This run uses the ASAP7 PDK with modified .lib files. The gates' delay, capacitance and power values were changed, so the results differ from those of the original ASAP7. The other PDK files (.lef, .gds, wire RC) are unchanged.

===== src/rtl/fx2_pkg.sv =====
// Shared types and constants for the FX2 slave-FIFO writer.
// State encoding, EP6 FIFO address and counter widths.
package fx2_pkg;

    typedef enum logic [2:0] {
        ST_IDLE    = 3'd0,
        ST_REQ     = 3'd1,
        ST_CAPTURE = 3'd2,
        ST_WRITE   = 3'd3,
        ST_PKTEND  = 3'd4
    } state_t;

    localparam logic [1:0] FX2_EP6_ADDR  = 2'b10;
    localparam int         DEF_PKT_BYTES = 512;
    localparam int         STALL_WIDTH   = 16;

endpackage


===== src/rtl/fx2_slave_fifo_writer_if.sv =====
// DAQ FIFO read port plus FX2 slave-FIFO pins, grouped as one bus.
// master = the writer block, slave = the FIFO/FX2 side.
interface fx2_slave_fifo_writer_if;
    logic [7:0] fifo_q;
    logic       fifo_rdempty;
    logic       fifo_rdreq;
    logic       usb_full_n;
    logic [7:0] usb_fd;
    logic       usb_slwr_n;
    logic       usb_pktend_n;
    logic       usb_sloe_n;
    logic [1:0] usb_fifoadr;

    modport master (
        input  fifo_q, fifo_rdempty, usb_full_n,
        output fifo_rdreq, usb_fd, usb_slwr_n, usb_pktend_n, usb_sloe_n, usb_fifoadr
    );

    modport slave (
        output fifo_q, fifo_rdempty, usb_full_n,
        input  fifo_rdreq, usb_fd, usb_slwr_n, usb_pktend_n, usb_sloe_n, usb_fifoadr
    );
endinterface


===== src/rtl/fx2_idle_timer.sv =====
// Saturating idle counter; tc is high while the count sits at TIMEOUT_CYCLES-1.
// Single-cycle registered count; clr has priority over inc.
module fx2_idle_timer #(
    parameter int TIMEOUT_CYCLES = 4096,
    parameter int TO_WIDTH       = 13
) (
    input  logic clk,
    input  logic clear_n,
    input  logic inc,
    input  logic clr,
    output logic tc
);
    localparam logic [TO_WIDTH-1:0] TERM = TO_WIDTH'(TIMEOUT_CYCLES - 1);

    logic [TO_WIDTH-1:0] cnt;

    always_ff @(posedge clk or negedge clear_n) begin
        if (!clear_n) begin
            cnt <= '0;
        end else if (clr) begin
            cnt <= '0;
        end else if (inc && (cnt != TERM)) begin
            cnt <= cnt + 1'b1;
        end
    end

    assign tc = (cnt == TERM);
endmodule


===== src/rtl/fx2_slave_fifo_writer.sv =====
// Pops DAQ FIFO bytes into FX2 EP6 with SLWR, one byte per 4 clocks; commits short packets with PKTEND.
// Stalls in WRITE (data held, SLWR high) while FLAGB reports full; never pops from an empty FIFO.
module fx2_slave_fifo_writer
    import fx2_pkg::*;
#(
    parameter int PKT_BYTES      = DEF_PKT_BYTES,
    parameter int CNT_WIDTH      = 10,
    parameter int TIMEOUT_CYCLES = 4096,
    parameter int TO_WIDTH       = 13
) (
    input  logic                   clk,
    input  logic                   clear_n,
    input  logic                   enable,
    input  logic                   flush,
    fx2_slave_fifo_writer_if.master bus,
    output logic [CNT_WIDTH-1:0]   pkt_count,
    output logic [STALL_WIDTH-1:0] stall_count
);
    localparam logic [CNT_WIDTH-1:0]   PKT_LAST  = CNT_WIDTH'(PKT_BYTES - 1);
    localparam logic [STALL_WIDTH-1:0] STALL_MAX = {STALL_WIDTH{1'b1}};

    state_t                 state_q, state_d;
    logic                   flush_pending, flush_pending_d;
    logic                   idle_tc;
    logic                   rdreq_d, slwr_n_d, pktend_n_d;
    logic [7:0]             fd_d;
    logic [CNT_WIDTH-1:0]   pkt_d;
    logic [STALL_WIDTH-1:0] stall_d;

    logic pkt_nz, start_ok, commit_ok, strobe, in_idle, in_pktend;

    assign pkt_nz    = (pkt_count != '0);
    assign in_idle   = (state_q == ST_IDLE);
    assign in_pktend = (state_q == ST_PKTEND);
    assign start_ok  = enable && !bus.fifo_rdempty && bus.usb_full_n;
    assign commit_ok = bus.fifo_rdempty && pkt_nz && (flush_pending || idle_tc) && bus.usb_full_n;
    assign strobe    = (state_q == ST_WRITE) && bus.usb_full_n;

    fx2_idle_timer #(
        .TIMEOUT_CYCLES (TIMEOUT_CYCLES),
        .TO_WIDTH       (TO_WIDTH)
    ) u_idle_timer (
        .clk     (clk),
        .clear_n (clear_n),
        .inc     (in_idle && bus.fifo_rdempty && pkt_nz),
        .clr     (strobe || in_pktend),
        .tc      (idle_tc)
    );

    // State and registered outputs.
    always_ff @(posedge clk or negedge clear_n) begin
        if (!clear_n) begin
            state_q          <= ST_IDLE;
            flush_pending    <= 1'b0;
            bus.fifo_rdreq   <= 1'b0;
            bus.usb_fd       <= 8'h00;
            bus.usb_slwr_n   <= 1'b1;
            bus.usb_pktend_n <= 1'b1;
            bus.usb_sloe_n   <= 1'b1;
            bus.usb_fifoadr  <= FX2_EP6_ADDR;
            pkt_count        <= '0;
            stall_count      <= '0;
        end else begin
            state_q          <= state_d;
            flush_pending    <= flush_pending_d;
            bus.fifo_rdreq   <= rdreq_d;
            bus.usb_fd       <= fd_d;
            bus.usb_slwr_n   <= slwr_n_d;
            bus.usb_pktend_n <= pktend_n_d;
            bus.usb_sloe_n   <= 1'b1;
            bus.usb_fifoadr  <= FX2_EP6_ADDR;
            pkt_count        <= pkt_d;
            stall_count      <= stall_d;
        end
    end

    always_comb begin
        state_d = state_q;
        case (state_q)
            ST_IDLE: begin
                if (start_ok)       state_d = ST_REQ;
                else if (commit_ok) state_d = ST_PKTEND;
            end
            ST_REQ:     state_d = ST_CAPTURE;
            ST_CAPTURE: state_d = ST_WRITE;
            ST_WRITE:   if (bus.usb_full_n) state_d = ST_IDLE;
            ST_PKTEND:  state_d = ST_IDLE;
            default:    state_d = ST_IDLE;
        endcase
    end

    always_comb begin
        rdreq_d    = (state_d == ST_REQ);
        pktend_n_d = (state_d != ST_PKTEND);
        slwr_n_d   = !strobe;
        fd_d       = (state_q == ST_CAPTURE) ? bus.fifo_q : bus.usb_fd;

        // Full packets wrap to zero and are committed by the FX2 itself.
        pkt_d = pkt_count;
        if (strobe)         pkt_d = (pkt_count == PKT_LAST) ? '0 : pkt_count + 1'b1;
        else if (in_pktend) pkt_d = '0;

        stall_d = stall_count;
        if ((state_q == ST_WRITE) && !bus.usb_full_n && (stall_count != STALL_MAX))
            stall_d = stall_count + 1'b1;

        // A new pulse wins over any same-cycle clear so it is never lost.
        flush_pending_d = flush_pending;
        if (flush)                                          flush_pending_d = 1'b1;
        else if (in_pktend)                                 flush_pending_d = 1'b0;
        else if (in_idle && bus.fifo_rdempty && !pkt_nz)    flush_pending_d = 1'b0;
    end
endmodule

===== src/flat_wrapper.sv =====
// flat-port wrapper written by rule: the top's interface ports become plain ports
module fx2_slave_fifo_writer_flat import fx2_pkg::*;
#(
    parameter int PKT_BYTES      = DEF_PKT_BYTES,
    parameter int CNT_WIDTH      = 10,
    parameter int TIMEOUT_CYCLES = 4096,
    parameter int TO_WIDTH       = 13
)
  (clk, clear_n, enable, flush, pkt_count, stall_count, bus_fifo_q, bus_fifo_rdempty, bus_usb_full_n, bus_fifo_rdreq, bus_usb_fd, bus_usb_slwr_n, bus_usb_pktend_n, bus_usb_sloe_n, bus_usb_fifoadr);
  fx2_slave_fifo_writer_if bus_i ();
  input  logic clk;
  input  logic clear_n;
  input  logic enable;
  input  logic flush;
  output logic [CNT_WIDTH-1:0] pkt_count;
  output logic [STALL_WIDTH-1:0] stall_count;
  input wire logic [$bits(bus_i.fifo_q)-1:0] bus_fifo_q;
  input wire logic [$bits(bus_i.fifo_rdempty)-1:0] bus_fifo_rdempty;
  input wire logic [$bits(bus_i.usb_full_n)-1:0] bus_usb_full_n;
  output wire logic [$bits(bus_i.fifo_rdreq)-1:0] bus_fifo_rdreq;
  output wire logic [$bits(bus_i.usb_fd)-1:0] bus_usb_fd;
  output wire logic [$bits(bus_i.usb_slwr_n)-1:0] bus_usb_slwr_n;
  output wire logic [$bits(bus_i.usb_pktend_n)-1:0] bus_usb_pktend_n;
  output wire logic [$bits(bus_i.usb_sloe_n)-1:0] bus_usb_sloe_n;
  output wire logic [$bits(bus_i.usb_fifoadr)-1:0] bus_usb_fifoadr;
  assign bus_i.fifo_q = bus_fifo_q;
  assign bus_i.fifo_rdempty = bus_fifo_rdempty;
  assign bus_i.usb_full_n = bus_usb_full_n;
  assign bus_fifo_rdreq = bus_i.fifo_rdreq;
  assign bus_usb_fd = bus_i.usb_fd;
  assign bus_usb_slwr_n = bus_i.usb_slwr_n;
  assign bus_usb_pktend_n = bus_i.usb_pktend_n;
  assign bus_usb_sloe_n = bus_i.usb_sloe_n;
  assign bus_usb_fifoadr = bus_i.usb_fifoadr;
  fx2_slave_fifo_writer #(.PKT_BYTES(PKT_BYTES), .CNT_WIDTH(CNT_WIDTH), .TIMEOUT_CYCLES(TIMEOUT_CYCLES), .TO_WIDTH(TO_WIDTH)) u_core (.clk(clk), .clear_n(clear_n), .enable(enable), .flush(flush), .bus(bus_i), .pkt_count(pkt_count), .stall_count(stall_count));
endmodule

===== config.mk =====
export PLATFORM = asap7
export DESIGN_NAME = fx2_slave_fifo_writer_flat
export DESIGN_NICKNAME = d
export VERILOG_FILES = /design/src/rtl/fx2_pkg.sv /design/src/rtl/fx2_slave_fifo_writer_if.sv /design/src/rtl/fx2_idle_timer.sv /design/src/rtl/fx2_slave_fifo_writer.sv /design/src/flat_wrapper.sv
export SDC_FILE = /design/constraint.sdc
export NUM_CORES = 1
export LEC_CHECK = 0
export BC_NLDM_LIB_FILES = /design/modified/asap7sc7p5t_AO_RVT_FF_nldm_211120.lib /design/modified/asap7sc7p5t_INVBUF_RVT_FF_nldm_220122.lib /design/modified/asap7sc7p5t_OA_RVT_FF_nldm_211120.lib /design/modified/asap7sc7p5t_SIMPLE_RVT_FF_nldm_211120.lib /design/modified/asap7sc7p5t_SEQ_RVT_FF_nldm_220123.lib
export BUFFER_PORTS_ARGS = -buffer_cell BUFx4_ASAP7_75t_R
export CAP_MARGIN = 5
export CORE_UTILIZATION = 30
export CORNER = BC
export CTS_CLUSTER_DIAMETER = 25
export DETAILED_ROUTE_END_ITERATION = 6
export PLACE_DENSITY = 0.62
export SETUP_SLACK_MARGIN = 10.0
export SLEW_MARGIN = 10
export SYNTH_ARGS = -nofsm -noshare
export SYNTH_HDL_FRONTEND = slang
export SYNTH_SLANG_ARGS = --single-unit

===== constraint.sdc =====
# times in ps, capacitances in fF
create_clock -name clk -period 360 [get_ports clk]
set_input_delay 72 -clock clk [delete_from_list [all_inputs] [get_ports clk]]
set_output_delay 72 -clock clk [all_outputs]
set_load 2 [all_outputs]

===== asap7_excerpts/config.mk =====
# Some lines of asap7/config.mk
# A value set with ?= is a default, which the design's own settings replace.
export DONT_USE_CELLS          = *x1p*_ASAP7* *xp*_ASAP7*
export DONT_USE_CELLS          += SDF* ICG*
export PLACE_DENSITY ?= 0.60
export MIN_ROUTING_LAYER       ?= M2
export MIN_CLK_ROUTING_LAYER   ?= M4
export MAX_ROUTING_LAYER       ?= M7

===== asap7_excerpts/tech.lef =====
# Some lines of asap7/lef/asap7_tech_1x_201209.lef
LAYER M2
  TYPE ROUTING ;
  DIRECTION HORIZONTAL ;
  WIDTH 0.018 ;
  PITCH 0.045 0.036 ;
END M2
LAYER M3
  TYPE ROUTING ;
  DIRECTION VERTICAL ;
  PITCH 0.036 ;
  WIDTH 0.018 ;
END M3
LAYER M4
  TYPE ROUTING ;
  DIRECTION HORIZONTAL ;
  PITCH 0.048 ;
  WIDTH 0.024 ;
END M4
LAYER M5
  TYPE ROUTING ;
  DIRECTION VERTICAL ;
  PITCH 0.048 ;
  WIDTH 0.024 ;
END M5
LAYER M6
  TYPE ROUTING ;
  DIRECTION HORIZONTAL ;
  PITCH 0.064 ;
  WIDTH 0.032 ;
END M6
LAYER M7
  TYPE ROUTING ;
  DIRECTION VERTICAL ;
  PITCH 0.064 ;
  WIDTH 0.032 ;
  TYPE ROUTING ;
  DIRECTION VERTICAL ;
END M7
# Some lines of asap7/lef/asap7sc7p5t_28_R_1x_220121a.lef
SITE asap7sc7p5t
  CLASS CORE ;
  SIZE 0.054 BY 0.270 ;
END asap7sc7p5t

===== asap7_excerpts/setRC.tcl =====
# Some lines of asap7/setRC.tcl
# Resistance in kohm and capacitance in fF, per um of wire. Final timing uses extracted values instead.
set_layer_rc -layer M2 -resistance 4.62311E-02 -capacitance 1.84542E-01
set_layer_rc -layer M3 -resistance 3.63251E-02 -capacitance 1.53955E-01
set_layer_rc -layer M4 -resistance 2.03083E-02 -capacitance 1.89434E-01
set_layer_rc -layer M5 -resistance 1.93005E-02 -capacitance 1.71593E-01
set_layer_rc -layer M6 -resistance 1.18619E-02 -capacitance 1.76146E-01
set_layer_rc -layer M7 -resistance 1.25311E-02 -capacitance 1.47030E-01
set_wire_rc -signal -resistance 3.23151E-02 -capacitance 1.73323E-01
set_wire_rc -clock -resistance 5.13971E-02 -capacitance 1.44549E-01

===== asap7_excerpts/modified/cells.lib =====
/* Modified .lib (not the original ASAP7 values) */
/* An excerpt, not the whole library; the values are the modified ones that the flow read. It holds,
   for a selection of cell families, the type with the most total area after synthesis (run 1). It
   also covers part of the worst setup path after synthesis (run 1). Some of that path's arcs have
   their delay table, with only the index points near the path's slews and loads. Of an arc's
   conditions, only those that set its delay on the path are kept. The other tables are samples, cut
   to their first index points. All files have the units and conditions of the first. Everything
   else is left out. */
/* /design/modified/asap7sc7p5t_AO_RVT_FF_nldm_211120.lib (modified) */
library (asap7sc7p5t_AO_RVT_FF_nldm_211120) {
  delay_model : table_lookup;
  capacitive_load_unit (1,ff);
  leakage_power_unit : "1pW";
  time_unit : "1ps";
  voltage_unit : "1V";
  input_threshold_pct_fall : 50;
  input_threshold_pct_rise : 50;
  nom_voltage : 0.77;
  output_threshold_pct_fall : 50;
  output_threshold_pct_rise : 50;
  slew_lower_threshold_pct_fall : 10;
  slew_lower_threshold_pct_rise : 10;
  slew_upper_threshold_pct_fall : 90;
  slew_upper_threshold_pct_rise : 90;
  lu_table_template (delay_template_7x7_x1) {
    variable_1 : input_net_transition;
    variable_2 : total_output_net_capacitance;
  }
  power_lut_template (power_template_7x7_x1) {
    variable_1 : input_transition_time;
    variable_2 : total_output_net_capacitance;
  }
  cell (AO21x1_ASAP7_75t_R) {
    area : 0.08748;
    leakage_power () {
      value : 64.7919;
    }
    pin (Y) {
      direction : output;
      function : "(A1 * A2) + (B)";
      timing () {
        related_pin : "B";
        timing_sense : positive_unate;
        timing_type : combinational;
        when : "(!A1 * A2)";
        cell_fall (delay_template_7x7_x1) {
          index_1 ("5, 10");
          index_2 ("0.72, 1.44, 2.88");
          values ( \
            "12.2884, 14.0785, 17.1883", \
            "13.2026, 14.994, 18.0946" \
          );
        }
      }
      internal_power () {
        related_pin : "B";
        when : "(!A1 * !A2)";
        rise_power (power_template_7x7_x1) {
          index_1 ("5, 10, 20");
          index_2 ("0.72, 1.44, 2.88");
          values ( \
            "0.0871941, 0.0912961, 0.0948535", \
            "0.0830074, 0.0863828, 0.0900648", \
            "0.080556, 0.0836157, 0.0875042" \
          );
        }
      }
    }
    pin (A1) {
      direction : input;
      capacitance : 0.682009;
      rise_capacitance : 0.682009;
      fall_capacitance : 0.672757;
    }
    pin (A2) {
      direction : input;
      capacitance : 0.69759;
      rise_capacitance : 0.69759;
      fall_capacitance : 0.697401;
    }
    pin (B) {
      direction : input;
      capacitance : 0.697909;
      rise_capacitance : 0.6895;
      fall_capacitance : 0.697909;
    }
  }
}
/* /design/modified/asap7sc7p5t_INVBUF_RVT_FF_nldm_220122.lib (modified) */
library (asap7sc7p5t_INVBUF_RVT_FF_nldm_211120) {
  lu_table_template (delay_template_7x7_x1) {
    variable_1 : input_net_transition;
    variable_2 : total_output_net_capacitance;
  }
  power_lut_template (power_template_7x7_x1) {
    variable_1 : input_transition_time;
    variable_2 : total_output_net_capacitance;
  }
  cell (BUFx2_ASAP7_75t_R) {
    area : 0.0729;
    leakage_power () {
      value : 60.885;
    }
    pin (Y) {
      direction : output;
      function : "A";
      timing () {
        related_pin : "A";
        timing_sense : positive_unate;
        timing_type : combinational;
        cell_rise (delay_template_7x7_x1) {
          index_1 ("5, 10, 20");
          index_2 ("5.76, 11.52");
          values ( \
            "15.7825, 22.1457", \
            "17.0441, 23.4062", \
            "19.2646, 25.6257" \
          );
        }
      }
    }
    pin (A) {
      direction : input;
      capacitance : 0.513567;
      rise_capacitance : 0.513567;
      fall_capacitance : 0.513268;
    }
  }
  cell (INVx1_ASAP7_75t_R) {
    area : 0.04374;
    leakage_power () {
      value : 19.5697;
    }
    pin (Y) {
      direction : output;
      function : "!A";
      timing () {
        related_pin : "A";
        timing_sense : negative_unate;
        timing_type : combinational;
        cell_fall (delay_template_7x7_x1) {
          index_1 ("10, 20");
          index_2 ("1.44, 2.88, 5.76");
          values ( \
            "6.0319, 8.64097, 13.6607", \
            "7.72175, 10.9128, 16.1494" \
          );
        }
      }
      internal_power () {
        related_pin : "A";
        rise_power (power_template_7x7_x1) {
          index_1 ("5, 10, 20");
          index_2 ("0.72, 1.44, 2.88");
          values ( \
            "0.110841, 0.114156, 0.116876", \
            "0.106721, 0.108716, 0.110735", \
            "0.10816, 0.10894, 0.10959" \
          );
        }
      }
    }
    pin (A) {
      direction : input;
      capacitance : 0.656367;
      rise_capacitance : 0.656331;
      fall_capacitance : 0.656367;
    }
  }
}
/* /design/modified/asap7sc7p5t_OA_RVT_FF_nldm_211120.lib (modified) */
library (asap7sc7p5t_OA_RVT_FF_nldm_211120) {
  lu_table_template (delay_template_7x7_x1) {
    variable_1 : input_net_transition;
    variable_2 : total_output_net_capacitance;
  }
  cell (OA211x2_ASAP7_75t_R) {
    area : 0.11664;
    pin (Y) {
      direction : output;
      function : "(A1 * B * C) + (A2 * B * C)";
      timing () {
        related_pin : "B";
        timing_sense : positive_unate;
        timing_type : combinational;
        when : "(A1 * A2 * C)";
        cell_fall (delay_template_7x7_x1) {
          index_1 ("5, 10, 20");
          index_2 ("1.44, 2.88, 5.76");
          values ( \
            "18.411, 20.4839, 23.7765", \
            "19.5512, 21.6217, 24.9219", \
            "21.8032, 23.8766, 27.1781" \
          );
        }
      }
    }
    pin (A1) {
      direction : input;
      capacitance : 0.416698;
      rise_capacitance : 0.413212;
      fall_capacitance : 0.416698;
    }
    pin (A2) {
      direction : input;
      capacitance : 0.439223;
      rise_capacitance : 0.438952;
      fall_capacitance : 0.439223;
    }
    pin (B) {
      direction : input;
      capacitance : 0.336503;
      rise_capacitance : 0.336503;
      fall_capacitance : 0.331324;
    }
    pin (C) {
      direction : input;
      capacitance : 0.344391;
      rise_capacitance : 0.344391;
      fall_capacitance : 0.338139;
    }
  }
  cell (OA21x2_ASAP7_75t_R) {
    area : 0.10206;
    leakage_power () {
      value : 58.0126;
    }
    pin (Y) {
      direction : output;
      function : "(A1 * B) + (A2 * B)";
    }
    pin (A1) {
      direction : input;
      capacitance : 0.476135;
      rise_capacitance : 0.469792;
      fall_capacitance : 0.476135;
    }
    pin (A2) {
      direction : input;
      capacitance : 0.499337;
      rise_capacitance : 0.499337;
      fall_capacitance : 0.499284;
    }
    pin (B) {
      direction : input;
      capacitance : 0.489967;
      rise_capacitance : 0.489967;
      fall_capacitance : 0.484524;
    }
  }
}
/* /design/modified/asap7sc7p5t_SIMPLE_RVT_FF_nldm_211120.lib (modified) */
library (asap7sc7p5t_SIMPLE_RVT_FF_nldm_250407) {
  lu_table_template (delay_template_7x7) {
    variable_1 : input_net_transition;
    variable_2 : total_output_net_capacitance;
  }
  cell (AND3x1_ASAP7_75t_R) {
    area : 0.08748;
    cell_leakage_power : 41.9135;
    leakage_power () {
      value : 41.9135;
    }
    pin (Y) {
      direction : output;
      function : "(A * B * C)";
    }
    pin (A) {
      direction : input;
      capacitance : 0.640256;
      rise_capacitance : 0.639374;
      fall_capacitance : 0.640256;
    }
    pin (B) {
      direction : input;
      capacitance : 0.600198;
      rise_capacitance : 0.600198;
      fall_capacitance : 0.58925;
    }
    pin (C) {
      direction : input;
      capacitance : 0.632509;
      rise_capacitance : 0.632509;
      fall_capacitance : 0.620808;
    }
  }
  cell (AND4x1_ASAP7_75t_R) {
    area : 0.10206;
    pin (Y) {
      direction : output;
      function : "(A * B * C * D)";
      timing () {
        related_pin : "D";
        timing_sense : positive_unate;
        timing_type : combinational;
        cell_rise (delay_template_7x7) {
          index_1 ("5, 10, 20");
          index_2 ("0.72, 1.44");
          values ( \
            "17.0172, 19.298", \
            "17.4887, 19.7674", \
            "18.3104, 20.5887" \
          );
        }
      }
    }
    pin (A) {
      direction : input;
      capacitance : 0.644438;
      rise_capacitance : 0.64326;
      fall_capacitance : 0.644438;
    }
    pin (B) {
      direction : input;
      capacitance : 0.601582;
      rise_capacitance : 0.601582;
      fall_capacitance : 0.59125;
    }
    pin (C) {
      direction : input;
      capacitance : 0.599869;
      rise_capacitance : 0.599869;
      fall_capacitance : 0.588619;
    }
    pin (D) {
      direction : input;
      capacitance : 0.617455;
      rise_capacitance : 0.617455;
      fall_capacitance : 0.605491;
    }
  }
  cell (NAND2x1_ASAP7_75t_R) {
    area : 0.08748;
    cell_leakage_power : 48.9253;
    leakage_power () {
      value : 48.9253;
    }
    pin (Y) {
      direction : output;
      function : "(!A) + (!B)";
      timing () {
        related_pin : "A";
        timing_sense : negative_unate;
        timing_type : combinational;
        cell_rise (delay_template_7x7) {
          index_1 ("5, 10");
          index_2 ("0.72, 1.44, 2.88");
          values ( \
            "6.20395, 7.80576, 10.9194", \
            "7.51518, 9.12656, 12.2614" \
          );
        }
      }
    }
    pin (A) {
      direction : input;
      capacitance : 1.11135;
      rise_capacitance : 1.11135;
      fall_capacitance : 1.07667;
    }
    pin (B) {
      direction : input;
      capacitance : 1.11297;
      rise_capacitance : 1.11131;
      fall_capacitance : 1.11297;
    }
  }
  cell (NOR2x1_ASAP7_75t_R) {
    area : 0.08748;
    cell_leakage_power : 22.019;
    leakage_power () {
      value : 22.019;
    }
    pin (Y) {
      direction : output;
      function : "(!A * !B)";
      timing () {
        related_pin : "A";
        timing_sense : negative_unate;
        timing_type : combinational;
        cell_rise (delay_template_7x7) {
          index_1 ("5, 10");
          index_2 ("0.72, 1.44");
          values ( \
            "7.41358, 9.47765", \
            "8.74522, 10.8752" \
          );
        }
      }
    }
    pin (A) {
      direction : input;
      capacitance : 0.99139;
      rise_capacitance : 0.958003;
      fall_capacitance : 0.99139;
    }
    pin (B) {
      direction : input;
      capacitance : 1.00481;
      rise_capacitance : 1.00481;
      fall_capacitance : 1.00303;
    }
  }
  cell (OR3x1_ASAP7_75t_R) {
    area : 0.08748;
    cell_leakage_power : 65.526;
    leakage_power () {
      value : 65.526;
    }
    pin (Y) {
      direction : output;
      function : "(A) + (B) + (C)";
    }
    pin (A) {
      direction : input;
      capacitance : 0.725601;
      rise_capacitance : 0.725601;
      fall_capacitance : 0.724238;
    }
    pin (B) {
      direction : input;
      capacitance : 0.680638;
      rise_capacitance : 0.667621;
      fall_capacitance : 0.680638;
    }
    pin (C) {
      direction : input;
      capacitance : 0.717357;
      rise_capacitance : 0.702811;
      fall_capacitance : 0.717357;
    }
  }
  cell (OR4x1_ASAP7_75t_R) {
    area : 0.10206;
    pin (Y) {
      direction : output;
      function : "(A) + (B) + (C) + (D)";
      timing () {
        related_pin : "C";
        timing_sense : positive_unate;
        timing_type : combinational;
        cell_fall (delay_template_7x7) {
          index_1 ("20, 40");
          index_2 ("0.72, 1.44, 2.88");
          values ( \
            "24.0741, 26.5671, 30.6648", \
            "26.6625, 29.2497, 33.3988" \
          );
        }
      }
    }
    pin (A) {
      direction : input;
      capacitance : 0.729192;
      rise_capacitance : 0.729192;
      fall_capacitance : 0.727472;
    }
    pin (B) {
      direction : input;
      capacitance : 0.681146;
      rise_capacitance : 0.66838;
      fall_capacitance : 0.681146;
    }
    pin (C) {
      direction : input;
      capacitance : 0.679691;
      rise_capacitance : 0.665629;
      fall_capacitance : 0.679691;
    }
    pin (D) {
      direction : input;
      capacitance : 0.699792;
      rise_capacitance : 0.684504;
      fall_capacitance : 0.699792;
    }
  }
  cell (TIEHIx1_ASAP7_75t_R) {
    area : 0.04374;
    cell_leakage_power : 0.67458;
    leakage_power () {
      value : 0.67458;
    }
    pin (H) {
      direction : output;
      function : "1";
    }
  }
  cell (XNOR2x2_ASAP7_75t_R) {
    area : 0.16038;
    cell_leakage_power : 69.4643;
    leakage_power () {
      value : 69.4643;
    }
    pin (Y) {
      direction : output;
      function : "(A * B) + (!A * !B)";
      timing () {
        related_pin : "A";
        timing_sense : non_unate;
        timing_type : combinational;
        cell_rise (delay_template_7x7) {
          index_1 ("5, 10");
          index_2 ("1.44, 2.88");
          values ( \
            "14.9294, 16.5619", \
            "15.7613, 17.3977" \
          );
        }
      }
    }
    pin (A) {
      direction : input;
      capacitance : 1.20129;
      rise_capacitance : 1.19417;
      fall_capacitance : 1.20129;
    }
    pin (B) {
      direction : input;
      capacitance : 1.12592;
      rise_capacitance : 1.12592;
      fall_capacitance : 1.01922;
    }
  }
}
/* /design/modified/asap7sc7p5t_SEQ_RVT_FF_nldm_220123.lib (modified) */
library (asap7sc7p5t_SEQ_RVT_FF_nldm_220123) {
  lu_table_template (delay_template_7x7) {
    variable_1 : input_net_transition;
    variable_2 : total_output_net_capacitance;
  }
  power_lut_template (passive_power_template_7x1) {
    variable_1 : input_transition_time;
  }
  cell (DFFASRHQNx1_ASAP7_75t_R) {
    area : 0.37908;
    leakage_power () {
      value : 165.884;
    }
    pin (QN) {
      direction : output;
      function : "IQN";
      timing () {
        related_pin : "CLK";
        timing_sense : non_unate;
        timing_type : rising_edge;
        cell_rise (delay_template_7x7) {
          index_1 ("5, 10");
          index_2 ("0.72, 1.44, 2.88");
          values ( \
            "25.8607, 28.3331, 32.4138", \
            "26.9213, 29.4007, 33.4834" \
          );
        }
      }
    }
    pin (CLK) {
      direction : input;
      capacitance : 0.427679;
      rise_capacitance : 0.427679;
      fall_capacitance : 0.427514;
      internal_power () {
        when : "(!D * !RESETN * !SETN * !QN)";
        rise_power (passive_power_template_7x1) {
          index_1 ("5, 10, 20");
          values ( \
            "0.311085, 0.306584, 0.302224" \
          );
        }
      }
    }
    pin (D) {
      direction : input;
      capacitance : 0.529915;
      rise_capacitance : 0.529915;
      fall_capacitance : 0.527434;
    }
    pin (RESETN) {
      direction : input;
      capacitance : 0.682473;
      rise_capacitance : 0.682473;
      fall_capacitance : 0.680258;
    }
    pin (SETN) {
      direction : input;
      capacitance : 0.989791;
      rise_capacitance : 0.987793;
      fall_capacitance : 0.989791;
    }
    ff (IQN,IQNN) {
      clear : "!SETN";
      clocked_on : "CLK";
      next_state : "!D";
      preset : "!RESETN";
    }
  }
}

Results with the modified .lib:
### Yosys cells after proc, flatten, opt, wreduce, memory -nomap -nowiden

Index checks and enable logic that the tools add are counted.

* logic and storage cells: 57
* bits of input ports: 14
* register bits: 54
* output and inout port bits: 40

* equality and inequality tests: 10
* add/subtract/negate cells: 3
* muxes and demuxes: 12
* reductions and logical operators: 23

Operators with widths (number)
* 10-bit 2-to-1 mux: 3
* 13-bit 2-to-1 mux: 2
* 16-bit by 1-bit adder with 16-bit output (second input constant): 1
* 16-bit inequality test (second input constant): 1
* 13-bit by 1-bit adder with 13-bit output (second input constant): 1
* 13-bit by 12-bit == test with 1-bit output (second input constant): 1
* 13-bit by 12-bit inequality test with 1-bit output (second input constant): 1
* 1-bit logical AND: 12
* 3-bit case mux with 4 select lines: 1
* 10-bit by 1-bit adder with 10-bit output (second input constant): 1
* 10-bit by 9-bit == test with 1-bit output (second input constant): 1
* 10-bit nonzero test: 1
* 3-bit 2-to-1 mux: 3
* 3-bit by 1-bit == test with 1-bit output (second input constant): 2
* 3-bit by 2-bit == test with 1-bit output (second input constant): 2
* 1-bit zero test: 4
* 2-bit nonzero test: 2
* 3-bit == test (second input constant): 1
* 3-bit zero test: 1
* 1-bit 2-to-1 mux: 3
* 3-bit inequality test (second input constant): 1
* 3-bit nonzero test: 1
* 1-bit logical OR: 2

### Depth between registers and ports, before layout

Gate-level depths: netlist (run 1).

* depth in word-level cells: 8
* gate-level depth with buffers: 7
* mapped depth without buffers: 6

### By module

From an unflattened synthesis (run 1), not the netlist that was laid out.

* cell total of the unflattened synthesis: 312
* area total of the unflattened synthesis: 42.953 sq um

Modules (own cells, without submodules)
* fx2_slave_fifo_writer: cells each 234, times used 1, seq. area each 15.542 sq um, area each 32.091 sq um
* fx2_idle_timer: cells each 78, times used 1, seq. area each 4.928 sq um, area each 10.862 sq um

### Worst setup path before layout (run 1)

Ideal clock, no wire load.

* path type: input -> register
* from: input bus_usb_full_n
* to: register u_core.pkt_count[6]
* required time: 356.5 ps
* stages: 6
* path buffers: 1
* arrival time: 179.2 ps
* library setup time: 3.5 ps
* slack: 177.3 ps
* cell sequence: AND4x1 BUFx2 INVx1 OR4x1 OA211x2 AO21x1

* longest elaborated chain between the ends: 2
* elaborated cells between the ends (all ways): 3
* classes of those cells: mux: 1; reduce/logical: 2

RTL lines
* start: declaration: line flat_wrapper.sv:19 `input wire logic [$bits(bus_i.usb_full_n)-1:0] bus_usb_full_n;`
* 1-bit logical AND (*): line fx2_slave_fifo_writer.sv:37 `assign strobe = (state_q == ST_WRITE) && bus.usb_full_n;`
* 10-bit 2-to-1 mux or 2-bit nonzero test (tied branches)
* end signal: assignment: line fx2_slave_fifo_writer.sv:72 `pkt_count <= pkt_d;`
* end: declaration: line fx2_slave_fifo_writer.sv:16 `output logic [CNT_WIDTH-1:0] pkt_count,`

Every way passes the cells marked *; elsewhere a longest branch is shown, timed or not.
A chain may end at the register's enable or synchronous reset.

### Worst setup path in the final report (run 1)

* from: register u_core.u_idle_timer.cnt[2]
* to: register u_core.u_idle_timer.cnt[3]

* longest elaborated chain between the ends: 3
* elaborated cells between the ends (all ways): 6
* classes of those cells: add/sub: 1; eq/ne: 1; mux: 2; reduce/logical: 2

RTL lines
* start: declaration: line fx2_idle_timer.sv:15 `logic [TO_WIDTH-1:0] cnt;`
* start signal: assignment: line fx2_idle_timer.sv:23 `cnt <= cnt + 1'b1;`
* 13-bit by 1-bit adder with 13-bit output or 13-bit by 12-bit inequality test with 1-bit output (tied branches): line fx2_idle_timer.sv:23, fx2_idle_timer.sv:22
* 13-bit 2-to-1 mux or 1-bit logical AND (tied branches): line fx2_idle_timer.sv:22 `end else if (inc && (cnt != TERM)) begin`
* 13-bit 2-to-1 mux or 2-bit nonzero test (tied branches)

Several ways; a longest one is shown, not always the timed one. The select of a mux whose other input is x is not followed.

### The excerpt's cells in the synthesized netlist (run 1)

Instances and area
* DFFASRHQNx1: number 54, area 20.470 sq um
* INVx1: number 59, area 2.581 sq um
* AO21x1: number 25, area 2.187 sq um
* XNOR2x2: number 13, area 2.085 sq um
* OR3x1: number 20, area 1.750 sq um
* NOR2x1: number 18, area 1.575 sq um
* OR4x1: number 11, area 1.123 sq um
* OA21x2: number 9, area 0.919 sq um
* BUFx2: number 12, area 0.875 sq um
* NAND2x1: number 10, area 0.875 sq um
* AND3x1: number 9, area 0.787 sq um
* AND4x1: number 7, area 0.714 sq um
* OA211x2: number 1, area 0.117 sq um
* TIEHIx1: number 1, area 0.044 sq um
* other types (17): number 43, area 5.176 sq um
* total: number 292, area 41.276 sq um

### Slew, load and delay along the worst setup path after synthesis (run 1)

Ideal clock, no wire load.

* path type: input -> register
* arrival at the input port: 72.0 ps

Arc by arc
* AND4x1: pins D to Y, edge in and out rise to rise, input slew 0.0 ps, output load 0.51 fF, arc delay 15.9 ps, arrival at the output 87.9 ps
* BUFx2: pins A to Y, edge in and out rise to rise, input slew 7.3 ps, output load 6.64 fF, arc delay 17.3 ps, arrival at the output 105.2 ps
* INVx1: pins A to Y, edge in and out rise to fall, input slew 18.5 ps, output load 5.17 fF, arc delay 14.7 ps, arrival at the output 119.9 ps
* OR4x1: pins C to Y, edge in and out fall to fall, input slew 21.4 ps, output load 1.82 fF, arc delay 27.8 ps, arrival at the output 147.8 ps
* OA211x2: pins B to Y, edge in and out fall to fall, input slew 13.6 ps, output load 0.70 fF, arc delay 19.3 ps, arrival at the output 167.1 ps
* AO21x1: pins B to Y, edge in and out fall to fall, input slew 6.8 ps, output load 0.53 fF, arc delay 12.1 ps, arrival at the output 179.2 ps

* arrival time: 179.2 ps
* required time: 356.5 ps
* slack: 177.3 ps

Results with the modified .lib:
==> results of run 1 <==
==> worst max-delay path: cells and delay by family (launching register included) <==
family / cells / cell delay (ps)
flops: 1 / 37
compound gates: 2 / 73
simple gates: 3 / 88
==> cells by family (layout without fill, tap and decap cells) <==
logic type             count (synthesis)  after routing  share of synthesized area
other                                  2             57                    0.00212
AO/OA/AOI/OAI                         50             50                      0.126
AND/OR/NAND/NOR                      101            101                      0.238
XOR/XNOR                              13             13                     0.0505
flip-flops                            54             54                      0.496
buffers and inverters                 72            118                     0.0872
==> per-stage QoR <==
step / utilization / cell area [sq um] / power [uW] / hold slack [ps] / std cells
global placement: 0.372 / 50.4 / 633 / 27.3 / 471
floorplan: - / 43.7 / 546 / 26.3 / 347
CTS: 0.378 / 51.1 / 739 / 27.7 / 479
finish: 0.378 / 51.1 / 732 / 27.5 / 479
detailed placement: 0.372 / 50.4 / 635 / 27.6 / 471
global route: 0.378 / 51.1 / 763 / 29.4 / 479
==> Yosys cell counts <==
master       instances  area, sq um
OR5x1                2        0.233
TIELOx1              1       0.0437
BUFx2               12        0.875
AO221x2              3        0.481
AOI211x1             2        0.350
BUFx6f               1        0.146
OR4x2                1        0.117
OR2x2                8        0.700
TIEHIx1              1       0.0437
OAI21x1              6        0.700
AND4x2               1        0.117
AND4x1               7        0.714
AND3x2               2        0.204
OR3x1               20         1.75
AND2x2               7        0.612
OA21x2               9        0.919
OA211x2              1        0.117
NOR2x1              18         1.57
OR3x4                2        0.262
AO32x1               1        0.117
NAND3x2              1        0.292
AOI21x1              3        0.350
XNOR2x2             13         2.08
NOR3x2               1        0.292
DFFASRHQNx1         54         20.5
NAND2x1             10        0.875
OR4x1               11         1.12
NAND3x1              1        0.160
AND3x1               9        0.787
INVx1               59         2.58
AO21x1              25         2.19
==> final cells by class <==
class | count | area, sq um | share of cell area
Tap cell | 86 | 2.51 | 0.0490
Timing Repair Buffer | 51 | 5.19 | 0.101
Sequential cell | 54 | 20.5 | 0.400
Multi-Input combinational cell | 164 | 17.1 | 0.335
Tie cell | 57 | 2.49 | 0.0487
Clock buffer | 5 | 0.510 | 0.00998
Clock inverter | 3 | 0.277 | 0.00542
Inverter | 59 | 2.58 | 0.0505
==> routing by layer <==
| layer | up-vias | GRT usage | wire length (microns) |
|---|---|---|---|
| M1 | 1085 | - | - |
| M7 | - | 0 | 0 |
| M5 | 0 | 0.0122 | 17 |
| M6 | 0 | 0 | 0 |
| M3 | 132 | 0.0934 | 345 |
| M2 | 1572 | 0.120 | 334 |
| M4 | 28 | 0.0241 | 69 |
==> registers in the layout, summed over array words and instances (netlist names) <==
name                     count
u_core.u_idle_timer.cnt     13
u_core.bus.usb_pktend_n      1
u_core.state_q               3
u_core.pkt_count            10
u_core.bus.fifo_rdreq        1
u_core.bus.usb_fd            8
u_core.flush_pending         1
u_core.bus.usb_slwr_n        1
u_core.stall_count          16
==> placed cells by master (no fill, tap or decap), types with 2 or more instances in the layout <==
master,Yosys,layout
AND3x2,2,2
DFFASRHQNx1,54,54
OR2x2,8,8
OR3x1,20,20
TIEHIx1,1,56
AO21x1,25,25
AND2x2,7,7
BUFx4,0,55
AO221x2,3,3
AOI211x1,2,2
OR4x1,11,11
XNOR2x2,13,13
OR5x1,2,2
OA21x2,9,9
AND4x1,7,7
OAI21x1,6,6
INVx1,59,59
AOI21x1,3,3
NAND2x1,10,10
NOR2x1,18,18
AND3x1,9,9
OR3x4,2,2
==> where the power goes <==
part           leakage [uW]  internal, uW  switching [uW]  total, uW
clock              0.000394          29.8            74.2        104
combinational        0.0125           156             169        325
sequential          0.00514           239            64.2        303
total                0.0181           425             307        732
==> how the worst max path moves through the flow <==
stage                                 endpoint  slack [ps]  cells after the start
global placement    u_core.u_idle_timer.cnt[3]         152                      5
floorplan                  u_core.pkt_count[6]         177                      6
CTS                 u_core.u_idle_timer.cnt[1]         148                      5
finish              u_core.u_idle_timer.cnt[3]         149                      5
detailed placement  u_core.u_idle_timer.cnt[1]         150                      5
global route        u_core.u_idle_timer.cnt[1]         138                      5
==> flow_summary_export.csv, run 1 <==
group,metric,value,unit
run_status,status,"complete, no violations",
layout,layout.nets,406,
clocking,cts_setup_buffers,0,
global_route,grt_remaining_overflow,0,
clocking,clk_path_buf_depth,2,
clocking,cts_root_buf,"BUFx4",
setup_path,cp-end-kind,"flop",
floorplan,fp.dieH,13.7,microns
min_path,hold_depth,1,
route,drt-total-wl,766,microns
timing,setup_viol,0,
timing,setup_ws,149,ps
clocking,clk_latency,37,ps
timing,period_needed,211,ps
floorplan,die-area,188,sq um
setup_path,max_stage_delay,48,ps
clocking,clkTransAtPathRegs,18,ps
setup_path,reg2reg_slack,149,ps
route,drc_errors,0,
job,cap_violations,0,
clocking,cts_resized,0,
layout,synthToLayoutAreaGrowth,23.9,%
placed_design,place_congestion,0.513,
timing,tns,0,ps
timing,drv_slew,0,
clocking,htree_levels,2,
route,drt_iter0_markers,71,
global_route,grt_use_total,0.0506,
clocking,cts_buffers,5,
min_path,min_from,"u_core.u_idle_timer.cnt[5]",
route,wl_per_cell,1.60,microns
setup_path,cp.arrival,238,ps
timing,post-route-period-util,0.587,
yosys,synth_cells,292,
clocking,cts_hold_buf,0,
setup_path,crit_chain,"OR4x2 -> NOR3x2 -> AOI211x1 -> NOR2x1 -> AO221x2",
placed_design,numPortBuffers,50,
yosys,syn_area,41.3,sq um
layout,n_fill_cell,689,
setup_path,r2r_end,"u_core.u_idle_timer.cnt[3]",
min_path,hold_path.class,"flop to flop",
setup_path,startpoint_type,"flop",
setup_path,cp-startpoint,"u_core.u_idle_timer.cnt[2]",
floorplan,chipWidth,13.7,microns
setup_path,r2r_cells,5,
setup_path,path_class,"flop to flop",
pwr,ir_drop,2.74,mV
timing,finalHoldViolations,0,
timing,skew,3.17,ps
layout,diodes,0,
placed_design,place_ws,150,ps
min_path,hold_end,"u_core.u_idle_timer.cnt[5]",
timing,grt_setup_unrepaired,"no",
yosys,ys_warn_count,1,
clocking,cts_tree,"built",
setup_path,slowest_stage,"AOI211x1",
global_route,grt_pass1_vias,2599,
placed_design,dp_hpwl,557,microns
clocking,cts_num_sinks,54,
pwr,p_leak,0.0181,uW
setup_path,worstPathRequired,386,ps
timing,worst_pin_slew,93.6,ps
floorplan,start_util,0.305,
route,route.vias.total,2817,
setup_path,r2r-start,"u_core.u_idle_timer.cnt[2]",
global_route,grt_pass1_wl,1240,microns
global_route,grt_max_degree,55,
layout,drive_gt1_frac,0.275,
yosys,seq_area_frac_synth,0.496,
timing,fmax,4730,MHz
timing,slew_headroom,0.707,
floorplan,io_pins,54,
route,ant_nets,0,
yosys,synth_cell_types,31,
route,vias_per_cell,5.88,
pwr,p_per_area,14300,nW/um^2
yosys,syn_area_per_cell,0.141,sq um
floorplan,num_rows,43,
yosys,ys_seq_elements,54,
route,drt_pass1_iterations,2,
floorplan,core-area,135,sq um
setup_path,cp_max_fo,12,
Note: power is estimated with default switching activity, not from simulation.
==> run 2: changes to the inputs <==
==> constraint.sdc (replaced) <==
# times in ps, capacitances in fF
create_clock -name clk -period 210 [get_ports clk]
set_input_delay 42 -clock clk [delete_from_list [all_inputs] [get_ports clk]]
set_output_delay 42 -clock clk [all_outputs]
set_load 2 [all_outputs]
Results with the modified .lib:
==> run 2 against run 1 <==
  * Worst setup slack got worse by 120 ps
  * Combinational power increased by 73%
  * Critical path depth unchanged
  * Highest routed layer unchanged
  * Maximum frequency increased by 15%
  * Clock power increased by 56%
  * Non-clock buffer count increased by 2
  * Clock skew decreased by 0.56 ps
  * Utilization increased by 0.086 points
  * Cell area increased by 0.23%
  * Final cell count increased by 0.42%
  * Critical path type unchanged
==> flow_summary_export.csv, run 2 (synthesized netlist as in run 1, its figures left out) <==
group,metric,value,unit
run_status,status,"complete, no violations",
floorplan,num_rows,43,
placed_design,place_ws,28.7,ps
route,drt_iter0_markers,105,
clocking,clk_path_buf_depth,2,
pwr,p_leak,0.0182,uW
timing,grt_setup_unrepaired,"no",
setup_path,cp.arrival,209,ps
layout,n_fill_cell,674,
clocking,clkTransAtPathRegs,16,ps
job,cap_violations,0,
pwr,p_per_area,24200,nW/um^2
route,ant_nets,0,
timing,setup_ws,25.9,ps
floorplan,core-area,135,sq um
pwr,clkPwrFrac,0.130,
floorplan,start_util,0.305,
layout,largest_register_ffs,16,
layout,final_cell_mix,"59 x INVx1, 56 x TIEHIx1, 55 x BUFx4",
layout,diodes,0,
global_route,grt_max_degree,55,
global_route,grt_pass1_wl,1260,microns
clocking,cts_hold_buf,0,
setup_path,worstPathRequired,235,ps
pwr,power_frac_comb,0.452,
layout,layout.nets,408,
pwr,swShare,0.407,
layout,synthToLayoutAreaGrowth,24.2,%
placed_design,place_congestion,0.535,
timing,setup_viol,0,
route,wl_per_cell,1.58,microns
global_route,grt_remaining_overflow,0,
floorplan,io_pins,54,
pwr,p_int,737,uW
floorplan,die-area,188,sq um
route,drc_errors,0,
placed_design,numPortBuffers,50,
route,route.m3.wl,356,microns
floorplan,fp.dieH,13.7,microns
clocking,cts_resized,0,
timing,period_needed,184,ps
pwr,ir_drop,5.45,mV
timing,slew_headroom,0.739,
timing,fmax,5430,MHz
setup_path,path_class,"flop to flop",
clocking,clk_latency,35,ps
route,wl_m4,57,microns
pwr,p_sw,506,uW
pwr,p_seq_frac,0.418,
timing,finalHoldViolations,0,
setup_path,slowest_stage,"OR5x1",
route,routedLengthm2,327,microns
setup_path,cp_max_fo,12,
timing,worst_pin_slew,83.7,ps
timing,post-route-period-util,0.877,
setup_path,startpoint_type,"flop",
global_route,grt_use_total,0.0505,
clocking,htree_levels,2,
setup_path,cp_common_cell,"OR5x1",
layout,layout_commonest_cell,"INVx1",
clocking,cts_root_buf,"BUFx4",
clocking,cts_num_sinks,54,
setup_path,cp-end-kind,"flop",
route,vias_per_cell,5.80,
timing,drv_slew,0,
layout,drive_gt1_frac,0.278,
global_route,grt_pass1_vias,2642,
layout,regMostFlops,"u_core.stall_count",
clocking,cts_buffers,5,
route,drt_pass1_iterations,3,
setup_path,crit_chain,"OR5x1 -> OR4x1 -> OAI21x1 -> OR5x1 -> XNOR2x2",
timing,skew,2.61,ps
timing,tns,0,ps
min_path,hold_path.class,"input port to flop",
clocking,cts_setup_buffers,0,
placed_design,dp_hpwl,578,microns
clocking,cts_tree,"built",
setup_path,max_stage_delay,38,ps
layout,top_regs,"u_core.stall_count (16), u_core.u_idle_timer.cnt (13), u_core.pkt_count (10)",
route,route.vias.total,2789,
floorplan,chipWidth,13.7,microns
route,drt-total-wl,759,microns
==> run 2: cell count changes in the layout (fill, tap and decap cells not counted) <==
cell	change
INVx6	-1
BUFx3	+2
INVx4	-1
BUFx2	+2
==> run 2: worst max-delay path, delay by kind of cell (launching register included) <==
| family | cells | cell delay, ps |
|---|---|---|
| AND/OR/NAND/NOR | 3 | 95 |
| XOR/XNOR | 1 | 15 |
| flip-flops | 1 | 37 |
| AO/OA/AOI/OAI | 1 | 26 |
==> run 2: path summary, 6_finish.rpt <==
| check | from | endpoint | slack [ps] | cells past startpoint |
|---|---|---|---|---|
| setup / recovery | u_core.stall_count[1] | u_core.stall_count[4] | 26 | 5 |
| hold / removal | flush | u_core.flush_pending | 20 | 3 |
| setup reg to reg | u_core.stall_count[1] | u_core.stall_count[4] | 26 | 5 |
| hold reg to reg | u_core.u_idle_timer.cnt[5] | u_core.u_idle_timer.cnt[5] | 28 | 1 |
| max in group asynchronous | clear_n | u_core.bus.usb_pktend_n | 156 | 1 |
| min in group asynchronous | clear_n | u_core.stall_count[9] | 21 | 1 |
==> run 2: area by class of cell <==
class,instances,area (sq um),area share
timing repair buffer,53,5.37,0.105
inverter,59,2.58,0.0503
multi-input combinational,164,17.1,0.334
sequential,54,20.5,0.399
clock inverter,1,0.0729,0.00142
clock buffer,7,0.656,0.0128
tap,86,2.51,0.0489
tie,57,2.49,0.0486
==> run 2: power by group through the flow <==
stage	registers (uW)	clock network [uW]	logic, uW
floorplan	501	0	435
global placement	524	0	563
detailed placement	528	0	566
CTS	520	168	569
global route	527	179	595
finish	519	162	562
==> run 2: per-stage QoR <==
step	instances	utilization	hold slack, ps	power [uW]	area, sq um
2_1_floorplan	347	-	23.9	936	43.7
3_3_place_gp	473	0.373	27.4	1090	50.5
3_5_place_dp	473	0.373	27.9	1090	50.5
4_1_cts	481	0.379	19.6	1260	51.3
5_1_grt	481	0.379	19.3	1300	51.3
6_report	481	0.379	20.3	1240	51.3
==> run 2: per-layer routing <==
layer  up-vias  share of wire  GRT usage
M4          28          0.075     0.0196
M3         136           0.47     0.0962
M2        1536           0.43      0.120
M1        1089              -          -
M6           0              0          0
M7           -              0          0
M5           0          0.024     0.0122
